**config.mk**
```make
export PLATFORM = asap7
export DESIGN_NAME = mem_seq_flat
export DESIGN_NICKNAME = d
export VERILOG_FILES = /design/src/rtl/mem_seq_pkg.sv /design/src/rtl/mem_seq_if.sv /design/src/rtl/mem_seq.sv /design/src/flat_wrapper.sv
export SDC_FILE = /design/constraint.sdc
export NUM_CORES = 1
export LEC_CHECK = 0
export ABC_AREA = 1
export BUFFER_PORTS_ARGS = -buffer_cell BUFx2_ASAP7_75t_R
export CORE_MARGIN = 3
export CORE_UTILIZATION = 52
export CORNER = WC
export CTS_CLUSTER_DIAMETER = 50
export DETAILED_ROUTE_END_ITERATION = 12
export PLACE_DENSITY = 0.82
export SETUP_SLACK_MARGIN = 15.0
export SYNTH_ARGS = -nofsm -noshare
export SYNTH_HDL_FRONTEND = slang
export SYNTH_SLANG_ARGS = --single-unit
```
**constraint.sdc**
```tcl
# times in ps, capacitances in fF
create_clock -name clk -period 373 [get_ports clk]
set_input_delay 0 -clock clk [delete_from_list [all_inputs] [get_ports clk]]
set_output_delay 0 -clock clk [all_outputs]
set_load 5 [all_outputs]
```
**src/rtl/mem_seq_pkg.sv**
```systemverilog
// Shared types for the memory-access sequencer that feeds the MEMORY block.
// Holds the FSM state encoding and the load/store op codes.
package mem_seq_pkg;

    typedef enum logic [2:0] {
        IDLE  = 3'd0,
        LDA   = 3'd1,
        WAIT1 = 3'd2,
        IND   = 3'd3,
        WAIT2 = 3'd4,
        ACC   = 3'd5
    } state_t;

    localparam logic OP_LD = 1'b0;
    localparam logic OP_ST = 1'b1;

endpackage

```
**src/rtl/mem_seq_if.sv**
```systemverilog
// Request/response handshake between a requester (master) and the mem_seq sequencer (slave).
interface mem_seq_if #(
    parameter int AW = 8,
    parameter int DW = 8
) ();

    logic          req_valid;
    logic          req_ready;
    logic          req_wr;
    logic          req_ind;
    logic [AW-1:0] req_addr;
    logic          rsp_valid;
    logic [DW-1:0] rsp_data;

    modport master (
        output req_valid, req_wr, req_ind, req_addr,
        input  req_ready, rsp_valid, rsp_data
    );

    modport slave (
        input  req_valid, req_wr, req_ind, req_addr,
        output req_ready, rsp_valid, rsp_data
    );

endinterface

```
**src/rtl/mem_seq.sv**
```systemverilog
// Sequencer that turns one load/store request (direct or indirect) into the ordered
// ADDR/wAR/srcA/wM control pattern for MEMORY and returns load data on a response strobe.
module mem_seq
    import mem_seq_pkg::*;
#(
    parameter int AW         = 8,
    parameter int DW         = 8,
    parameter int MEM_RD_LAT = 0
) (
    input  logic          clk,
    input  logic          rst,
    mem_seq_if.slave      req,
    output logic [AW-1:0] ADDR,
    output logic          wAR,
    output logic          srcA,
    output logic          wM,
    input  logic [DW-1:0] M
);

    localparam bit SLOW_RD = (MEM_RD_LAT == 1);

    state_t        state;
    state_t        state_d;
    logic [AW-1:0] addr_q;
    logic          wr_q;
    logic          ind_q;
    logic          ready_q;
    logic          war_q;
    logic          src_q;
    logic          wm_q;
    logic          rsp_valid_q;
    logic [DW-1:0] rsp_data_q;

    // A slow memory needs a spare cycle after every AR load whose M is consumed;
    // direct stores never look at M, so they skip straight to ACC.
    always_comb begin
        state_d = state;
        case (state)
            IDLE: begin
                if (req.req_valid && ready_q) begin
                    state_d = LDA;
                end
            end
            LDA: begin
                if (ind_q) begin
                    state_d = SLOW_RD ? WAIT1 : IND;
                end else if (SLOW_RD && (wr_q == OP_LD)) begin
                    state_d = WAIT2;
                end else begin
                    state_d = ACC;
                end
            end
            WAIT1:   state_d = IND;
            IND:     state_d = SLOW_RD ? WAIT2 : ACC;
            WAIT2:   state_d = ACC;
            ACC:     state_d = IDLE;
            default: state_d = IDLE;
        endcase
    end

    // Control outputs are registered from the next state so they line up with it.
    always_ff @(posedge clk) begin
        if (!rst) begin
            state       <= IDLE;
            addr_q      <= '0;
            wr_q        <= 1'b0;
            ind_q       <= 1'b0;
            ready_q     <= 1'b1;
            war_q       <= 1'b0;
            src_q       <= 1'b0;
            wm_q        <= 1'b0;
            rsp_valid_q <= 1'b0;
            rsp_data_q  <= '0;
        end else begin
            state <= state_d;
            if ((state == IDLE) && req.req_valid && ready_q) begin
                addr_q <= req.req_addr;
                wr_q   <= req.req_wr;
                ind_q  <= req.req_ind;
            end
            ready_q     <= (state_d == IDLE);
            war_q       <= (state_d == LDA) || (state_d == IND);
            src_q       <= (state_d == IND);
            wm_q        <= (state_d == ACC) && (wr_q == OP_ST);
            rsp_valid_q <= (state == ACC);
            if ((state == ACC) && (wr_q == OP_LD)) begin
                rsp_data_q <= M;
            end
        end
    end

    // Gating with rst keeps MEMORY from loading AR or writing while reset is held.
    assign wAR  = war_q & rst;
    assign wM   = wm_q & rst;
    assign srcA = src_q;
    assign ADDR = addr_q;

    assign req.req_ready = ready_q;
    assign req.rsp_valid = rsp_valid_q;
    assign req.rsp_data  = rsp_data_q;

endmodule
```
**src/flat_wrapper.sv**
```systemverilog
// flat-port wrapper written by rule: the top's interface ports become plain ports
module mem_seq_flat import mem_seq_pkg::*;
#(
    parameter int AW         = 8,
    parameter int DW         = 8,
    parameter int MEM_RD_LAT = 0
)
  (clk, rst, ADDR, wAR, srcA, wM, M, req_req_valid, req_req_wr, req_req_ind, req_req_addr, req_req_ready, req_rsp_valid, req_rsp_data);
  mem_seq_if #(.AW(AW), .DW(DW)) req_i ();
  input  logic clk;
  input  logic rst;
  output logic [AW-1:0] ADDR;
  output logic wAR;
  output logic srcA;
  output logic wM;
  input  logic [DW-1:0] M;
  input wire logic [$bits(req_i.req_valid)-1:0] req_req_valid;
  input wire logic [$bits(req_i.req_wr)-1:0] req_req_wr;
  input wire logic [$bits(req_i.req_ind)-1:0] req_req_ind;
  input wire logic [$bits(req_i.req_addr)-1:0] req_req_addr;
  output wire logic [$bits(req_i.req_ready)-1:0] req_req_ready;
  output wire logic [$bits(req_i.rsp_valid)-1:0] req_rsp_valid;
  output wire logic [$bits(req_i.rsp_data)-1:0] req_rsp_data;
  assign req_i.req_valid = req_req_valid;
  assign req_i.req_wr = req_req_wr;
  assign req_i.req_ind = req_req_ind;
  assign req_i.req_addr = req_req_addr;
  assign req_req_ready = req_i.req_ready;
  assign req_rsp_valid = req_i.rsp_valid;
  assign req_rsp_data = req_i.rsp_data;
  mem_seq #(.AW(AW), .DW(DW), .MEM_RD_LAT(MEM_RD_LAT)) u_core (.clk(clk), .rst(rst), .req(req_i), .ADDR(ADDR), .wAR(wAR), .srcA(srcA), .wM(wM), .M(M));
endmodule
```
==> results_dict.tcl, run 1 <==
set metrics [dict create \
    regArea_um2 7.29 \
    core_area_um2 34.0 \
    tightest_slew_ps 143 \
    fin_crit_sh 0.882 \
    power_frac_clock 0.176 \
    max_freq_ghz 3.04 \
    antenna_cells 0 \
    cp.arrival_ps 380 \
    drc 0 \
    slew_headroom 0.552 \
    start_util 0.563 \
    yosys-top-cells-area "DFFHQNx1, NAND3x1, AOI21x1" \
    peakVddDrop_v 0.00283 \
    ios 42 \
    antenna_left 0 \
    finalNetCount 236 \
    required_ps 424 \
    clock_sinks 25 \
    wire_per_inst_um 1.75 \
    worst_clock_skew_ps 8.00 \
    comb_power_share 0.401 \
    postCtsResizedCells 0 \
    worstPathMaxFanout 7 \
    cts_buffers 3 \
    synth_warnings 1 \
    grtUsagem4 0.0275 \
    setup_viol 0 \
    p_int_w 0.000116 \
    dp_hpwl_um 344 \
    clockBufferDepth 2 \
    htree_levels 1 \
    ys_ff_latch 25 \
    synth_area_um2 19.1 \
    tns_ps 0 \
    path_class "reg2reg" \
    die_w_um 12.1 \
    vias_per_cell 5.51 \
    fp.dieArea_um2 146 \
    multi_input_comb_area_um2 9.87 \
    area_growth_syn_to_layout_pct 37.6 \
    power_frac_seq 0.423 \
    end_kind "flip-flop" \
    final_common_cell "BUFx2" \
    grt_use_total 0.0370 \
    nFillCells 175 \
    post-route-util 0.775 \
    clk_latency_ps 74 \
    drive_gt1_frac 0.495 \
    grt_pass1_wl_um 706 \
    overflow 0 \
    wl_um 448 \
    synth_top_area_share 0.381 \
    cts_root_buffer "BUFx2" \
    hold_class "in2reg" \
    hold_viol 0 \
    p_switching_w 0.0000754 \
    leakagePower_nw 297 \
    grt_use_m3 0.0727 \
    status "finished clean" \
    die_h_um 12.1 \
    synth_area_per_cell_um2 0.146 \
    drv_slew 0 \
    cts_setup_buffers 0 \
    drt_iter0_markers 18 \
    cellPowerDensity_nw_per_um2 7270 \
    place_congestion 0.492 \
    sw_frac_of_total 0.394 \
    cts.clk_slew.worst_paths_ps 67 \
    synthCells 131 \
    max-cap-violations 0 \
    postSynthNetCount 152 \
    cts_tree "done" \
    fin_crit_ps 329 \
    synth.largest_area_cell "DFFHQNx1" \
    drtPass1Iterations 2 \
    busiest_layer "M3" \
    post_synth_num_cell_types 22 \
    final_cell_mix "BUFx2, DFFHQNx1, NAND3x1" \
    start_kind "flip-flop" \
    dr_total_vias 1411 \
    yosysSeqAreaShare 0.381 \
    io_buffers 41 \
    grt_max_degree 15 \
    grt_pass1_vias 1475 \
    setup_ws_ps 44.2 \
    pre_cts_ws_ps 58.1 \
    use_m2 0.0664 \
    rows 21 \
    grt_setup_unrepaired "no" \
]
-- worst max-delay path, stage by stage (launching register included) --
cell and delay [ps]:
DFFHQNx1 145, NAND3x2 60, BUFx3 57, OAI21x1 21, AOI21x1 20
-- path summary, 6_finish.rpt --
| path | from | end | slack (ps) | cells after the start |
|---|---|---|---|---|
| setup / recovery | u_core.state[0] | u_core.wr_q | 44 | 4 |
| hold / removal | req_req_ind | u_core.ind_q | 6 | 5 |
| setup reg to reg | u_core.state[0] | u_core.wr_q | 44 | 4 |
| hold reg to reg | u_core.req.rsp_data[7] | u_core.req.rsp_data[7] | 92 | 3 |
-- logic make-up after synthesis --
logic type      Yosys count  share of synthesized area
compound gates           39                      0.235
buf+inv                  32                      0.104
simple gates             35                      0.281
flops                    25                      0.381
-- synthesized netlist by cell type --
cell type   n
NOR3x2      1
NOR2x2      2
AND4x1      1
BUFx12f     1
BUFx3       3
NAND2x2     1
NAND3x1    19
NAND3x2     2
INVx2       4
INVx4       2
DFFHQNx1   25
INVx3       1
INVx1      19
AO21x1      1
NOR3x1      1
AND2x4      1
AO21x2      1
BUFx2       2
NOR2x1      7
OAI21x1    18
OA21x2      1
AOI21x1    18
-- power by group through the flow --
stage | sequential, W | clock (W) | combinational (W)
6_report | 0.0000810 | 0.0000337 | 0.0000768
5_1_grt | 0.0000816 | 0.0000357 | 0.0000807
4_1_cts | 0.0000811 | 0.0000341 | 0.0000774
3_5_place_dp | 0.0000838 | 0 | 0.0000722
3_3_place_gp | 0.0000836 | 0 | 0.0000712
2_1_floorplan | 0.0000827 | 0 | 0.0000604
-- what timing repair did --
item | 4_1_cts | 5_1_grt
endpoints found under the setup margin | 0 | 0
endpoints found under the hold margin | 21 | 1
hold buffers | 38 | 1
-- final cells by class --
cell class	instances	area share
sequential	25	0.277
tap	42	0.0465
inverter	26	0.0504
multi-input combinational	74	0.375
timing repair buffer	85	0.236
clock buffer	4	0.0160
-- through the flow --
step | hold slack [ps] | area [um^2] | instances | power, W
final | 6.35 | 26.3 | 256 | 0.000192
after CTS | 0.232 | 26.3 | 255 | 0.000193
after global routing | 4.23 | 26.3 | 256 | 0.000198
after detailed placement | 42.0 | 23.1 | 213 | 0.000156
after global placement | 42.0 | 23.1 | 213 | 0.000155
after floorplan | 5.32 | 19.1 | 131 | 0.000143
-- layer usage --
| layer | share of wire | routed length [um] |
|---|---|---|
| M2 | 0.35 | 155 |
| M3 | 0.46 | 208 |
| M6 | 0 | 0 |
| M7 | 0 | 0 |
| M5 | 0.054 | 24 |
| M4 | 0.13 | 59 |
(Power assumes the default switching activity.)
==> run 2: changes to the inputs <==
--- a/config.mk
+++ b/config.mk
@@ -7,6 +7,7 @@
 export LEC_CHECK = 0
 export ABC_AREA = 1
 export BUFFER_PORTS_ARGS = -buffer_cell BUFx2_ASAP7_75t_R
+export CORE_ASPECT_RATIO = 0.5
 export CORE_MARGIN = 3
 export CORE_UTILIZATION = 52
 export CORNER = WC
==> results_dict.tcl, run 2 (synthesis gave the netlist of run 1 again) <==
set metrics [dict create \
    clockBufferDepth 2 \
    die_h_um 10.3 \
    slew_headroom 0.510 \
    fp.dieArea_um2 150 \
    cp.depth 4 \
    final_cell_mix "BUFx2, DFFHQNx1, NAND3x1" \
    clock_sinks 25 \
    cts_root_buffer "BUFx2" \
    dr_total_vias 1370 \
    area_growth_syn_to_layout_pct 34.7 \
    tns_ps 0 \
    die_w_um 14.6 \
    required_ps 424 \
    grt_pass1_wl_um 675 \
    whs_path_depth 5 \
    grt_max_degree 14 \
    setup_viol 0 \
    rows 15 \
    grt_use_total 0.0347 \
    pre_cts_ws_ps 54.3 \
    setup_ws_ps 43.0 \
    cts_tree "done" \
    wire_per_inst_um 1.70 \
    cp_num_buf_inv 1 \
    finalNetCount 234 \
    drv_slew 0 \
    crit_family "flip-flops" \
    r2r_cells 4 \
    hold_class "in2reg" \
    core_area_um2 34.6 \
    start_util 0.554 \
    tightest_slew_ps 157 \
    worstPathMaxFanout 7 \
    leakagePower_nw 293 \
    regArea_um2 7.29 \
    cts.clk_slew.worst_paths_ps 64 \
    slowest_stage "DFFHQNx1" \
    peakVddDrop_v 0.00210 \
    path_class "reg2reg" \
    place_inst 199 \
    cts_buffers 3 \
    max_freq_ghz 3.03 \
    status "finished clean" \
    htree_levels 1 \
    drtPass1Iterations 2 \
    nFillCells 180 \
    clk_latency_ps 74 \
    start_kind "flip-flop" \
    fin_crit_sh 0.885 \
    end_kind "flip-flop" \
    hold_viol 0 \
    cp_slowest_stage_delay_ps 148 \
    crit_chain "NAND3x2, BUFx6f, OAI21x1, AOI21x1" \
    rrSetupSlack_ps 43 \
    antenna_left 0 \
    grt_pass1_vias 1418 \
    wl_um 412 \
    rr_startpoint "u_core.state[1]" \
    drt_iter0_markers 18 \
    io_buffers 41 \
    vias_per_cell 5.66 \
    worstHoldEndpoint "u_core.ADDR[3]" \
    final_common_cell "BUFx2" \
    drive_gt1_frac 0.491 \
    reg2reg_to "u_core.wr_q" \
    overflow 0 \
    max-cap-violations 0 \
    antenna_cells 0 \
    multi_input_comb_area_um2 9.87 \
    cellPowerDensity_nw_per_um2 7140 \
    grt_setup_unrepaired "no" \
    cp.arrival_ps 381 \
    hold_start "req_req_addr[3]" \
    final_cells 242 \
    dp_hpwl_um 327 \
    ios 42 \
    drc 0 \
    fin_crit_ps 330 \
    power_w 0.000184 \
    holdWs_ps 6.13 \
    worst_clock_skew_ps 7.71 \
    place_congestion 0.512 \
]
-- run 2: cell types whose count changed in the layout (fill, tap and decap cells not counted) --
cell	change
BUFx6f	+1
BUFx10	-1
BUFx3	-1
BUFx2	-1
-- run 2: repair_timing --
| item | 4_1_cts | 5_1_grt |
|---|---|---|
| gates resized for setup | 0 | 0 |
| hold buffers | 38 | 1 |
| setup buffers | 0 | 0 |
| endpoints found under the hold margin | 21 | 1 |
-- run 2: through the flow --
step	area (um^2)	utilization
3_5_place_dp	22.6	0.655
5_1_grt	25.8	0.746
4_1_cts	25.7	0.744
3_3_place_gp	22.6	0.655
6_report	25.8	0.746
2_1_floorplan	19.1	-
-- run 2: worst reg2reg max path, stage delays in order (launching register included) --
cell,delay (ps)
DFFHQNx1,148
NAND3x2,72
BUFx6f,49
OAI21x1,19
AOI21x1,19
-- run 2: worst max path at each step --
stage / from / endpoint / slack, ps
floorplan: u_core.state[2] / u_core.ADDR[0] / 74
global placement: u_core.state[2] / u_core.wr_q / 58
detailed placement: u_core.state[1] / u_core.ADDR[4] / 54
CTS: u_core.state[1] / u_core.wr_q / 42
global route: u_core.state[1] / u_core.wr_q / 30
finish: u_core.state[1] / u_core.wr_q / 43
-- run 2: per-layer routing --
metal,global-route usage,routed length (um)
M2,0.0587,126
M4,0.0239,50
M5,0.0214,41
M7,0,0
M6,0,0
M3,0.0670,194
-- run 2: cell type report --
class | count | share of cell area
Tap cell | 30 | 0.0339
Sequential cell | 25 | 0.283
Multi-Input combinational cell | 74 | 0.383
Timing Repair Buffer | 83 | 0.238
Clock buffer | 4 | 0.0113
Inverter | 26 | 0.0515
-- run 2: where the power goes --
group	internal (W)	total, W	switching [W]
logic	0.0000266	0.0000757	0.0000489
clock network	0.00000854	0.0000266	0.0000180
registers	0.0000742	0.0000818	0.00000756
total	0.000109	0.000184	0.0000745
==> run 3: changes to the inputs <==
--- a/config.mk
+++ b/config.mk
@@ -9,11 +9,12 @@
 export BUFFER_PORTS_ARGS = -buffer_cell BUFx2_ASAP7_75t_R
 export CORE_ASPECT_RATIO = 0.5
 export CORE_MARGIN = 3
-export CORE_UTILIZATION = 52
+export CORE_UTILIZATION = 54
 export CORNER = WC
+export CTS_BUF_LIST = BUFx4_ASAP7_75t_R BUFx8_ASAP7_75t_R
 export CTS_CLUSTER_DIAMETER = 50
 export DETAILED_ROUTE_END_ITERATION = 12
-export PLACE_DENSITY = 0.82
+export PLACE_DENSITY = 0.85
 export SETUP_SLACK_MARGIN = 15.0
 export SYNTH_ARGS = -nofsm -noshare
 export SYNTH_HDL_FRONTEND = slang
==> results_dict.tcl, run 3 (synthesis gave the netlist of run 1 again) <==
set metrics [dict create \
    cp_slowest_stage_delay_ps 136 \
    dp_hpwl_um 330 \
    cellPowerDensity_nw_per_um2 7340 \
    path_class "reg2reg" \
    crit_chain "NAND3x2, BUFx2, OAI21x1, AOI21x1" \
    start_kind "flip-flop" \
    leakagePower_nw 295 \
    clock_sinks 25 \
    antenna_cells 0 \
    final_cell_mix "BUFx2, DFFHQNx1, NAND3x1" \
    final_cells 241 \
    clk_latency_ps 77 \
    grt_pass1_vias 1315 \
    place_inst 199 \
    finalNetCount 235 \
    tightest_slew_ps 153 \
    place_congestion 0.493 \
    fin_crit_ps 330 \
    antenna_left 0 \
    tns_ps 0 \
    io_buffers 41 \
    status "finished clean" \
    cp_num_buf_inv 1 \
    ios 42 \
    fp.dieArea_um2 147 \
    cts_setup_buffers 0 \
    cts.clk_slew.worst_paths_ps 38 \
    end_kind "flip-flop" \
    required_ps 430 \
    wire_per_inst_um 1.74 \
    rrSetupSlack_ps 43 \
    clockBufferDepth 2 \
    cts_root_buffer "BUFx4" \
    grt_pass1_wl_um 651 \
    htree_levels 1 \
    drv_slew 0 \
    final_common_cell "BUFx2" \
    vias_per_cell 5.78 \
    drt_iter0_markers 16 \
    design_area_um2 25.8 \
    grt_use_total 0.0358 \
    hold_viol 0 \
    crit_family "flip-flops" \
    pre_cts_ws_ps 46.4 \
    grt_max_degree 18 \
    power_w 0.000190 \
    drtPass1Iterations 4 \
    die_w_um 14.4 \
    max-cap-violations 0 \
    cts_tree "done" \
    dr_total_vias 1392 \
    slew_headroom 0.522 \
    fin_crit_sh 0.884 \
    drive_gt1_frac 0.493 \
    placed_cell_area_um2 22.7 \
    hold_class "in2reg" \
    drc 0 \
    die_h_um 10.2 \
    cp.arrival_ps 386 \
    core_area_um2 31.6 \
    start_util 0.605 \
    grt_setup_unrepaired "no" \
    slowest_stage "DFFHQNx1" \
    worstPathMaxFanout 6 \
    cts_buffers 3 \
    overflow 0 \
    wl_um 419 \
    max_freq_ghz 3.03 \
    setup_ws_ps 43.3 \
    rows 14 \
    worst_clock_skew_ps 3.71 \
    peakVddDrop_v 0.00242 \
    area_growth_syn_to_layout_pct 35.0 \
    setup_viol 0 \
    postCtsResizedCells 0 \
]
[run 3: worst paths after layout]
path / cells after the start / start / end
worst min register to register: 3 / u_core.req.rsp_data[3] / u_core.req.rsp_data[3]
worst max-delay path: 4 / u_core.state[0] / u_core.ind_q
worst min-delay path: 4 / rst / u_core.state[1]
worst max register to register: 4 / u_core.state[0] / u_core.ind_q
[run 3: what timing repair did]
action | CTS | global route
setup endpoints to repair | 0 | 0
hold buffers | 38 | 0
hold endpoints to repair | 20 | 0
[run 3: per-layer routing]
metal,routed length [um],track usage,vias to the layer above
M4,51,0.0266,27
M7,0,0,-
M5,36,0.0216,0
M3,192,0.0645,53
M2,139,0.0642,727
M6,0,0,0
M1,-,-,585
[run 3: power by group]
part | internal, W | total (W) | switching [W] | leakage [nW]
registers | 0.0000742 | 0.0000808 | 0.00000648 | 66.1
clock network | 0.0000151 | 0.0000328 | 0.0000176 | 6.60
logic | 0.0000258 | 0.0000762 | 0.0000501 | 223
total | 0.000115 | 0.000190 | 0.0000742 | 295
[run 3: metrics by stage]
step	util	hold slack [ps]
final	0.817	7.41
after global routing	0.817	5.70
after CTS	0.817	6.31
after detailed placement	0.716	42.8
after global placement	0.716	42.1
after floorplan	-	5.32
[run 3: worst register-to-register path: stages, from the launching register on]
cell and delay (ps):
DFFHQNx1 136, NAND3x2 67, BUFx2 65, OAI21x1 24, AOI21x1 19
[run 3: final cells by class]
cell class	count	area [um^2]
inverters	26	1.33
repair buffers	84	6.12
well taps	28	0.816
multi-input cells	74	9.87
fillers	153	5.80
flip-flops and latches	25	7.29
clock buffers	4	0.408
